### config.mk
export PLATFORM = asap7
export DESIGN_NAME = spi_i2c_cmd_seq
export DESIGN_NICKNAME = d
export VERILOG_FILES = /design/src/rtl/spi_i2c_cmd_seq.sv
export SDC_FILE = /design/constraint.sdc
export NUM_CORES = 1
export LEC_CHECK = 0
export BUFFER_PORTS_ARGS = -buffer_cell BUFx4_ASAP7_75t_R
export CAP_MARGIN = 10
export CELL_PAD_IN_SITES_DETAIL_PLACEMENT = 1
export CELL_PAD_IN_SITES_GLOBAL_PLACEMENT = 1
export CORE_ASPECT_RATIO = 0.7
export CORE_MARGIN = 1.2
export CORE_UTILIZATION = 42
export CORNER = TC
export DETAILED_ROUTE_END_ITERATION = 7
export HOLD_SLACK_MARGIN = 5.0
export PLACE_DENSITY = 0.84
export SLEW_MARGIN = 20
export SYNTH_ARGS = -nofsm -noshare
export SYNTH_HDL_FRONTEND = slang
export SYNTH_SLANG_ARGS = --single-unit
### constraint.sdc
# times in ps, capacitances in fF
create_clock -name wr_clk -period 360 [get_ports wr_clk]
set_input_delay 36 -clock wr_clk [delete_from_list [all_inputs] [get_ports wr_clk]]
set_output_delay 36 -clock wr_clk [all_outputs]
set_load 2 [all_outputs]
### src/rtl/spi_i2c_cmd_seq.sv
// SPI RX FIFO to I2C master command sequencer: decodes {rw,addr},len,payload frames.
// Optional payload-starvation watchdog with i2c_abort when SEQ_TIMEOUT_EN is defined.
module spi_i2c_cmd_seq #(
    parameter int LEN_W          = 8,
    parameter int TIMEOUT_CYCLES = 1024
) (
    input  logic             wr_clk,
    input  logic             wr_rst_n,
    input  logic [7:0]       fifo_rd_data,
    input  logic             fifo_empty,
    output logic             fifo_rd_en,
    output logic             i2c_cmd_valid,
    input  logic             i2c_cmd_ready,
    output logic [6:0]       i2c_addr,
    output logic             i2c_rw,
    output logic [LEN_W-1:0] i2c_len,
    output logic             i2c_wdata_valid,
    input  logic             i2c_wdata_ready,
    output logic [7:0]       i2c_wdata,
    input  logic             i2c_done,
    input  logic             i2c_nack,
    output logic             i2c_abort,
    output logic             busy,
    output logic             err_nack,
    output logic             err_len,
    output logic [15:0]      frame_cnt
);
    typedef enum logic [2:0] {IDLE, LEN, CMD, DATA, WAIT, FLUSH} state_t;

    state_t           state;
    logic [LEN_W-1:0] cnt;
    logic [LEN_W-1:0] cnt_nxt;
    logic [LEN_W-1:0] len_byte;
    logic             xfer;
    logic             pop;

    assign len_byte        = LEN_W'(fifo_rd_data);
    assign i2c_wdata       = fifo_rd_data;
    assign i2c_wdata_valid = (state == DATA) & ~fifo_empty;
    assign xfer            = i2c_wdata_valid & i2c_wdata_ready;
    assign cnt_nxt         = cnt - {{(LEN_W-1){1'b0}}, xfer};
    assign busy            = (state != IDLE);

    always_comb begin
        pop = 1'b0;
        case (state)
            IDLE, LEN: pop = ~fifo_empty;
            DATA:      pop = xfer;
            FLUSH:     pop = ~fifo_empty & (cnt != '0);
            default:   pop = 1'b0;
        endcase
    end

    // Gated by reset so the FIFO is never popped while the sequencer is held in reset.
    assign fifo_rd_en = pop & wr_rst_n;

`ifdef SEQ_TIMEOUT_EN
    localparam int WD_W = $clog2(TIMEOUT_CYCLES + 1);
    logic [WD_W-1:0] wd_cnt;
`else
    logic unused_timeout;
    assign unused_timeout = ^TIMEOUT_CYCLES;
    assign i2c_abort      = 1'b0;
`endif

    always_ff @(posedge wr_clk or negedge wr_rst_n) begin
        if (!wr_rst_n) begin
            state         <= IDLE;
            cnt           <= '0;
            i2c_cmd_valid <= 1'b0;
            i2c_addr      <= '0;
            i2c_rw        <= 1'b0;
            i2c_len       <= '0;
            err_nack      <= 1'b0;
            err_len       <= 1'b0;
            frame_cnt     <= '0;
`ifdef SEQ_TIMEOUT_EN
            i2c_abort     <= 1'b0;
            wd_cnt        <= '0;
`endif
        end else begin
            err_len <= 1'b0;
`ifdef SEQ_TIMEOUT_EN
            i2c_abort <= 1'b0;
            wd_cnt    <= (state == DATA && fifo_empty) ? wd_cnt + 1'b1 : '0;
`endif
            case (state)
                IDLE: if (!fifo_empty) begin
                    i2c_rw   <= fifo_rd_data[7];
                    i2c_addr <= fifo_rd_data[6:0];
                    state    <= LEN;
                end
                LEN: if (!fifo_empty) begin
                    if (len_byte == '0) begin
                        err_len <= 1'b1;
                        state   <= IDLE;
                    end else begin
                        i2c_len       <= len_byte;
                        cnt           <= len_byte;
                        i2c_cmd_valid <= 1'b1;
                        state         <= CMD;
                    end
                end
                CMD: if (i2c_cmd_ready) begin
                    i2c_cmd_valid <= 1'b0;
                    state         <= i2c_rw ? WAIT : DATA;
                end
                DATA: begin
                    cnt <= cnt_nxt;
                    if (i2c_done) begin
                        frame_cnt <= frame_cnt + 16'd1;
                        if (i2c_nack) begin
                            err_nack <= 1'b1;
                            // Unsent payload must be drained to keep the next header aligned.
                            state    <= (cnt_nxt != '0) ? FLUSH : IDLE;
                        end else begin
                            state    <= IDLE;
                        end
                    end else if (xfer && cnt == LEN_W'(1)) begin
                        state <= WAIT;
                    end
`ifdef SEQ_TIMEOUT_EN
                    else if (fifo_empty && wd_cnt == WD_W'(TIMEOUT_CYCLES - 1)) begin
                        i2c_abort <= 1'b1;
                        state     <= IDLE;
                    end
`endif
                end
                WAIT: if (i2c_done) begin
                    frame_cnt <= frame_cnt + 16'd1;
                    if (i2c_nack) err_nack <= 1'b1;
                    state <= IDLE;
                end
                FLUSH: begin
                    if (cnt == '0) begin
                        state <= IDLE;
                    end else if (!fifo_empty) begin
                        cnt <= cnt - LEN_W'(1);
                        if (cnt == LEN_W'(1)) state <= IDLE;
                    end
                end
                default: state <= IDLE;
            endcase
        end
    end
endmodule
Word-level counts from Yosys, hierarchy flattened

Cells that the tools add are included.

Multiplexer cells: 27
Add/sub/neg operators: 3
Reductions and logical operators: 18
Equal/unequal tests: 16
Bitwise operators: 6

Operator list:

| cell                    | number |
|---|---|
| $mux W3                 | 12 |
| $mux W8                 | 4 |
| $pmux W8 S3             | 1 |
| $pmux W3 S6             | 1 |
| $add A16 B1 Y16 const B | 1 |
| $logic_not A8 Y1        | 2 |
| $reduce_bool A8 Y1      | 2 |
| $ne A2 B2 Y1 const B    | 7 |
| $eq A8 B1 Y1 const B    | 1 |
| $sub A8 B1 Y8           | 1 |
| $sub A8 B1 Y8 const B   | 1 |
| $reduce_and A7 Y1       | 1 |
| $eq A3 B2 Y1 const B    | 2 |
| $eq A3 B3 Y1 const B    | 2 |
| $mux W1                 | 6 |
| $ne A3 B3 Y1 const B    | 2 |
| $reduce_and A3 Y1       | 2 |
| $reduce_bool A3 Y1      | 2 |
| $reduce_and A5 Y1       | 1 |
| $and A1 B1 Y1           | 4 |
| $reduce_and A2 Y1       | 2 |
| $reduce_and A4 Y1       | 1 |
| $reduce_or A2 Y1        | 2 |
| $eq A3 B1 Y1 const B    | 1 |
| 8 further kinds         | 9 |

Bits in registers: 46
Output and inout bits: 47
Input port bits: 15

Logic depth before layout (Yosys ltp)

Gate-level depths: netlist of run 1.

Word-level depth: 9
Depth in mapped cells: 8
Depth with buffers taken out: 6

Least setup slack after synthesis of run 1

Ideal clock, no wire load.

Kind: register to register
Start point: register frame_cnt[2]
End point: register frame_cnt[15]
Stages on the path, launching flop included: 8
Arrival: 308.1 ps
Clock period less this slack: 334.3 ps
Slack: 25.7 ps
Path buffers: 1
Cells stage by stage: DFFASRHQNx1 -> OR4x1 -> OR3x1 -> AO21x2 -> OR5x1 -> BUFx3 -> OR5x1 -> XNOR2x1

Word-level cells in the longest chain between the ends: 1

Ends and longest elaborated chain:

| what                   | RTL line | RTL |
|---|---|---|
| from (decl)            | 26       | `output logic [15:0] frame_cnt` |
| from (signal assigned) | 111      | `frame_cnt <= frame_cnt + 16'd1;` |
| from (signal assigned) | 130      | `frame_cnt <= frame_cnt + 16'd1;` |
| $add A16 B1 Y16        | 111, 130 |  |

Every way passes these cells.
A chain may end at the register's enable or synchronous reset.

Worst setup path after layout of run 1

Start point: register state[2]
End point: output port fifo_rd_en

Word-level cells in the longest chain between the ends: 5

Ends and longest elaborated chain:

| what                   | RTL line | RTL |
|---|---|---|
| from (decl)            | 30       | `state_t state;` |
| from (signal assigned) | 106      | `state <= i2c_rw ? WAIT : DATA;` |
| from (signal assigned) | 115      | `state <= (cnt_nxt != '0) ? FLUSH : IDLE;` |
| $eq A3 B2 Y1           | 39, 46   |  |
| $and A1 B1 Y1          | 39       | `assign i2c_wdata_valid = (state == DATA) & ~fifo_empty;` |
| $and A1 B1 Y1          | 40       | `assign xfer = i2c_wdata_valid & i2c_wdata_ready;` |
| $pmux W1 S3 *          | 46       | `case (state)` |
| $and A1 B1 Y1 *        | 55       | `assign fifo_rd_en = pop & wr_rst_n;` |
| to (decl)              | 11       | `output logic fifo_rd_en,` |

Mark *: on every way between the ends. The rest lies on a longest branch, timed or not.

==> qor.yml, run 1 <==
layout:
  final-seq-area_um2: 17.4
  fin_util: 0.568
  multiInputGateArea_um2: 18.5
  drive_above_1_share: 0.370
  syn_to_final_growth_pct: 30.0
  fill_cells: 668
  layout.nets: 425
  insertedDiodeCount: 0
detailed_routing:
  drt-initial-drc-count: 67
  firstDrtPassIters: 4
  num_vias: 3066
  wl_per_cell_um: 1.98
  wl_m2_um: 402
  wl_m4_um: 87
  viasPerCell: 6.54
  wl_m3_um: 414
  ant_nets: 0
  route.detailed.drc: 0
  routed_wl_um: 929
die:
  die_w_um: 14.0
  die-area_um2: 147
  start_util: 0.437
  ioPinCount: 62
  core_area_um2: 90.1
  chipHeight_um: 10.5
  rows: 29
yosys:
  synth_area_um2: 39.4
  yosys_register_bits: 46
  avgSynthCellArea_um2: 0.136
  syn_inst: 289
  synth_cell_types: 33
  ys.warnings.count: 1
  seq_area_frac_synth: 0.443
grt:
  grt_pass1_vias: 2900
  grt_pass1_wl_um: 1480
  grt_overflow: 0
  grt_max_degree: 47
  grt.total_usage: 0.0777
clocking:
  cts_buffers: 5
  cts_max_path_buffers: 2
  cts_tree: "done"
  cts_sinks: 46
  h-tree-depth: 2
  path_clk_slew_ps: 29
  cts-root-buf: "BUFx4"
  clock_latency_ps: 59
worst_setup_path:
  reg2reg_depth: 7
  arrival_ps: 313
  r2r_end: "frame_cnt[15]"
  critPathMaxFanout: 14
  worst_setup_path_end_kind: "output pin"
  startpoint_type: "flop"
  critPathKind: "flop to output pin"
  crit_required_ps: 324
  rrSetupSlack_ps: 15
  r2r_start: "state[0]"
timing:
  relSlewSlack: 0.534
  timing.final.crit_share: 0.970
  tightest_slew_ps: 149
  max_clock_freq_ghz: 2.87
  finalSetupViolations: 0
  maxSlewViolCount: 0
  hold_ws_ps: 6.13
  post-route-min-period_ps: 349
  totalNegativeSetupSlack_ps: 0
  worst_clock_skew_ps: 4.41
  hold_viol: 0
  rsz0062_at_grt: "no"
placement:
  place.gp.congestion: 0.566
  io_buffers: 60
  dp_hpwl_um: 700
hold_path:
  holdPathStages: 3
  hold_path_class: "input port to flop"
  holdPathEnd: "cnt[2]"
  hp-start: "fifo_rd_data[2]"
power_and_ir_drop:
  powerDensity_mw_per_mm2: 12000
  p_leak_nw: 42.3
  vdd_drop_max_mv: 3.03
job:
  cap_violations: 0
status:
  status: "completed"
==> cells in the final DEF, fill, tap and decap left out, drive strengths merged, types with 3 or more instances in the layout <==
master / synthesis / routed
AOI21: 7 / 7
OA21: 7 / 7
AO32: 5 / 5
OR5: 3 / 3
NOR2: 16 / 16
AND2: 19 / 19
AND3: 9 / 9
XNOR2: 16 / 16
OA211: 4 / 4
AOI22: 5 / 5
NAND2: 6 / 6
TIEHI: 1 / 46
INV: 47 / 49
AND4: 6 / 6
AO21: 32 / 32
OR3: 13 / 13
BUF: 19 / 94
AND5: 3 / 3
OR2: 7 / 7
DFFASRHQN: 46 / 46
OR4: 8 / 8
==> kinds of logic after synthesis <==
| family | synth area share |
|---|---|
| compound gates | 0.181 |
| other cells | 0.00222 |
| buf+inv | 0.0904 |
| simple gates | 0.214 |
| flops | 0.443 |
| xor+xnor | 0.0700 |
==> per-stage QoR <==
step           total power [mW]  cells  worst slack, ps  area, um2
2_1_floorplan             0.442    334             25.7       41.3
3_3_place_gp              0.509    448             33.2       49.0
6_report                  0.616    469             11.0       51.2
5_1_grt                   0.640    469             2.03       51.2
3_5_place_dp              0.516    448             27.7       49.0
4_1_cts                   0.611    461             1.62       50.3
==> registers in the layout, summed over array words and instances, names as in the netlist <==
name	flops
cnt	8
err_len	1
err_nack	1
frame_cnt	16
i2c_addr	7
i2c_cmd_valid	1
i2c_len	8
i2c_rw	1
state	3
==> cell usage after synthesis <==
master / n / area, um2
XOR2x2: 1 / 0.160
AND3x1: 9 / 0.787
AOI22x1: 5 / 0.729
TIELOx1: 1 / 0.0437
AOI211x1: 1 / 0.175
OR3x1: 13 / 1.14
TIEHIx1: 1 / 0.0437
XNOR2x2: 14 / 2.25
AND2x2: 19 / 1.66
OR2x2: 7 / 0.612
OA211x2: 4 / 0.467
NAND2x1: 6 / 0.525
DFFASRHQNx1: 46 / 17.4
NAND3x1: 1 / 0.160
AOI21x1: 7 / 0.816
INVx1: 45 / 1.97
AO21x1: 31 / 2.71
AND4x1: 6 / 0.612
AO32x1: 5 / 0.583
XNOR2x1: 2 / 0.350
AO21x2: 1 / 0.102
NOR2x1: 16 / 1.40
BUFx3: 1 / 0.0875
OR5x1: 3 / 0.350
AND5x1: 3 / 0.350
OAI22x1: 2 / 0.292
BUFx6f: 1 / 0.146
AO221x1: 2 / 0.292
OA21x2: 7 / 0.714
BUFx2: 17 / 1.24
INVx2: 2 / 0.117
OR4x1: 8 / 0.816
OAI21x1: 2 / 0.233
==> worst max-delay path: stages (launching register included) <==
cell and delay [ps]:
DFFASRHQNx1 74, BUFx3 40, AND5x2 33, BUFx6f 21, AO21x1 22, OA211x2 32, BUFx4 28
==> worst max path at each step <==
stage,start,to
global placement,frame_cnt[3],frame_cnt[15]
CTS,state[1],fifo_rd_en
detailed placement,frame_cnt[3],frame_cnt[15]
floorplan,frame_cnt[2],frame_cnt[15]
global route,state[2],fifo_rd_en
finish,state[2],fifo_rd_en
==> layer usage <==
layer,share of wire,track usage,up-vias
M6,0,0,0
M1,-,-,1151
M3,0.45,0.141,205
M7,0,0,-
M4,0.094,0.0178,34
M5,0.026,0.0178,0
M2,0.43,0.202,1676
==> power by group <==
group	internal (mW)	total (mW)	switching, mW
sequential	0.167	0.195	0.0286
clock	0.0401	0.0950	0.0549
combinational	0.163	0.326	0.162
total	0.370	0.616	0.246
==> final cells by class <==
cell class                 count  area share
clock buffer                   6      0.0140
inverter                      47      0.0407
tie                           47      0.0402
multi-input combinational    175       0.361
timing repair buffer          88       0.167
sequential                    46       0.341
clock inverter                 2     0.00370
tap                           58      0.0330
==> repair_timing <==
action | 4_1_cts | 5_1_grt
endpoints found under the hold margin | 3 | 3
endpoints found under the setup margin | 1 | 1
setup buffers | 2 | 5
hold buffers | 3 | 3
resized for setup | 1 | 1
(Power assumes the default switching activity.)
==> run 2: changes to the inputs <==
--- a/config.mk
+++ b/config.mk
@@ -15,7 +15,7 @@
 export CORNER = TC
 export DETAILED_ROUTE_END_ITERATION = 7
 export HOLD_SLACK_MARGIN = 5.0
-export PLACE_DENSITY = 0.84
+export PLACE_DENSITY = 0.8
 export SLEW_MARGIN = 20
 export SYNTH_ARGS = -nofsm -noshare
 export SYNTH_HDL_FRONTEND = slang
==> run 2 against run 1 <==
  * Critical endpoint unchanged
  * Sequential share of layout area is 0.51 points higher
  * Cell count is 1.3% lower
  * Setup slack worse by 2.6 ps
  * Largest power group unchanged
==> qor.yml, run 2 (synthesized netlist as in run 1, its figures left out) <==
detailed_routing:
  drt-initial-drc-count: 53  # -21%
  num_vias: 3028  # -1.2%
  wl_m2_um: 393  # -2.2%
  viasPerCell: 6.54  # about the same
  ant_nets: 0  # unchanged
  route.detailed.drc: 0  # unchanged
  routed_wl_um: 910  # -2.0%
  wl_m3_um: 408  # -1.4%
  firstDrtPassIters: 3  # -1
  wl_m4_um: 87  # unchanged
  wl_per_cell_um: 1.97  # -0.78%
worst_setup_path:
  critPathMaxFanout: 14  # unchanged
  r2r_start: "frame_cnt[3]"
  startpoint_type: "flop"
  rrSetupSlack_ps: 23  # +8 ps
  worst_setup_path_end_kind: "output pin"
  r2r_end: "frame_cnt[15]"
  crit_required_ps: 324  # about the same
  critPathKind: "flop to output pin"
  reg2reg_depth: 6  # -1
  arrival_ps: 316  # +3 ps
power_and_ir_drop:
  power_frac_seq: 0.325  # +0.008
  p_clk_frac: 0.137  # -0.017
  switchingPower_mw: 0.241  # -2.0%
  p_leak_nw: 41.3  # -2.5%
  p_comb_frac: 0.537  # +0.008
  vdd_drop_max_mv: 3.20  # +5.8%
  intPower_mw: 0.359  # -3.0%
  powerDensity_mw_per_mm2: 11900  # -1.1%
  power_switching_share: 0.402  # +0.00251
timing:
  hold_ws_ps: 5.51  # -0.623 ps
  finalSetupViolations: 0  # unchanged
  totalNegativeSetupSlack_ps: 0  # unchanged
  rsz0062_at_grt: "no"
  timing.final.crit_share: 0.977  # +0.00712
  maxSlewViolCount: 0  # unchanged
  hold_viol: 0  # unchanged
  worst_clock_skew_ps: 4.30  # -0.106 ps
  relSlewSlack: 0.535  # +0.00178
  tightest_slew_ps: 149  # -0.570 ps
  max_clock_freq_ghz: 2.84  # -0.73%
  post-route-min-period_ps: 352  # +2.56 ps
grt:
  grt.total_usage: 0.0766  # -0.00110
  grt_max_degree: 48  # +2.1%
  grt_pass1_wl_um: 1450  # -2.2%
  grt_pass1_vias: 2872  # -0.97%
  grt_overflow: 0  # unchanged
layout:
  largest_register: "frame_cnt"
  final_cell_mix: "BUFx4, DFFASRHQNx1, TIEHIx1, INVx1, AO21x1"
  reg_top3: "frame_cnt x16, cnt x8, i2c_len x8"
  fill_cells: 667  # -0.15%
  drive_above_1_share: 0.358  # -0.0118
  insertedDiodeCount: 0  # unchanged
  stdcell_area_um2: 50.4  # -1.5%
  largest_reg_flops: 16  # unchanged
  layout.nets: 419  # -1.4%
  syn_to_final_growth_pct: 28.1
  final_common_cell: "BUFx4"
die:
  start_util: 0.437  # unchanged
  die-area_um2: 147  # unchanged
  core_area_um2: 90.1  # unchanged
  ioPinCount: 62  # unchanged
  rows: 29  # unchanged
  die_w_um: 14.0  # unchanged
  chipHeight_um: 10.5  # unchanged
placement:
  place.gp.congestion: 0.551  # -2.7%
  placed_area_um2: 48.8  # -0.36%
  io_buffers: 60  # unchanged
  dp_hpwl_um: 699  # -0.24%
clocking:
  clock_latency_ps: 59  # about the same
  h-tree-depth: 2  # unchanged
  cts-root-buf: "BUFx4"
  path_clk_slew_ps: 27  # -2 ps
  cts_tree: "done"
  cts_max_path_buffers: 2  # unchanged
  cts_buffers: 5  # unchanged
  cts_sinks: 46  # unchanged
job:
  cap_violations: 0  # unchanged
hold_path:
  holdPathEnd: "err_nack"
  hold_path_class: "input port to flop"
  holdPathStages: 3  # unchanged
  hp-start: "i2c_nack"
status:
  status: "completed"
-- run 2: per-layer routing --
layer  track usage  part of all wire  vias up
M1               -                 -     1141
M2           0.191              0.43     1674
M3           0.141              0.45      182
M4          0.0297             0.096       31
M5          0.0123             0.022        0
M6               0                 0        0
M7               0                 0        -
-- run 2: final cells by class --
| cell class | count | area (um2) | share of cell area |
|---|---|---|---|
| well taps | 58 | 1.69 | 0.0335 |
| flip-flops and latches | 46 | 17.4 | 0.346 |
| clock inverters | 2 | 0.160 | 0.00318 |
| inverters | 47 | 2.08 | 0.0414 |
| repair buffers | 82 | 8.12 | 0.161 |
| multi-input cells | 175 | 18.3 | 0.363 |
| clock buffers | 6 | 0.583 | 0.0116 |
| tie cells | 47 | 2.06 | 0.0408 |
-- run 2: power by group through the flow --
| stage | Sequential (mW) | Clock, mW | Combinational [mW] |
|---|---|---|---|
| 6_report | 0.195 | 0.0822 | 0.322 |
| 5_1_grt | 0.198 | 0.0886 | 0.340 |
| 4_1_cts | 0.195 | 0.0828 | 0.319 |
| 3_5_place_dp | 0.199 | 0 | 0.316 |
| 3_3_place_gp | 0.198 | 0 | 0.310 |
| 2_1_floorplan | 0.197 | 0 | 0.245 |
-- run 2: metrics by stage --
stage | power [mW] | instances | worst slack [ps] | util
global placement | 0.508 | 446 | 32.6 | 0.542
finish | 0.600 | 463 | 8.42 | 0.560
CTS | 0.597 | 456 | 5.77 | 0.552
detailed placement | 0.515 | 446 | 22.8 | 0.542
global route | 0.626 | 463 | 0.429 | 0.560
floorplan | 0.442 | 334 | 25.7 | -
-- run 2: critical path, stage by stage (launching register included) --
cell and delay [ps]:
DFFASRHQNx1 75, BUFx4f 36, OR3x1 44, AO21x1 36
INVx1 12, OA211x2 26, BUFx4 26
-- run 2: repair_timing --
item	CTS	global route
pin swaps	0	0
setup endpoints to repair	1	1
endpoints found under the hold margin	46	4
gates resized for setup	0	3
setup buffers	1	3
hold buffers	1	4
-- run 2: worst max-delay path by stage --
stage | start | to | slack [ps]
finish | state[2] | fifo_rd_en | 8
CTS | state[1] | fifo_rd_en | 6
global placement | frame_cnt[3] | frame_cnt[15] | 33
global route | state[2] | fifo_rd_en | 0.4
detailed placement | frame_cnt[3] | frame_cnt[15] | 23
floorplan | frame_cnt[2] | frame_cnt[15] | 26
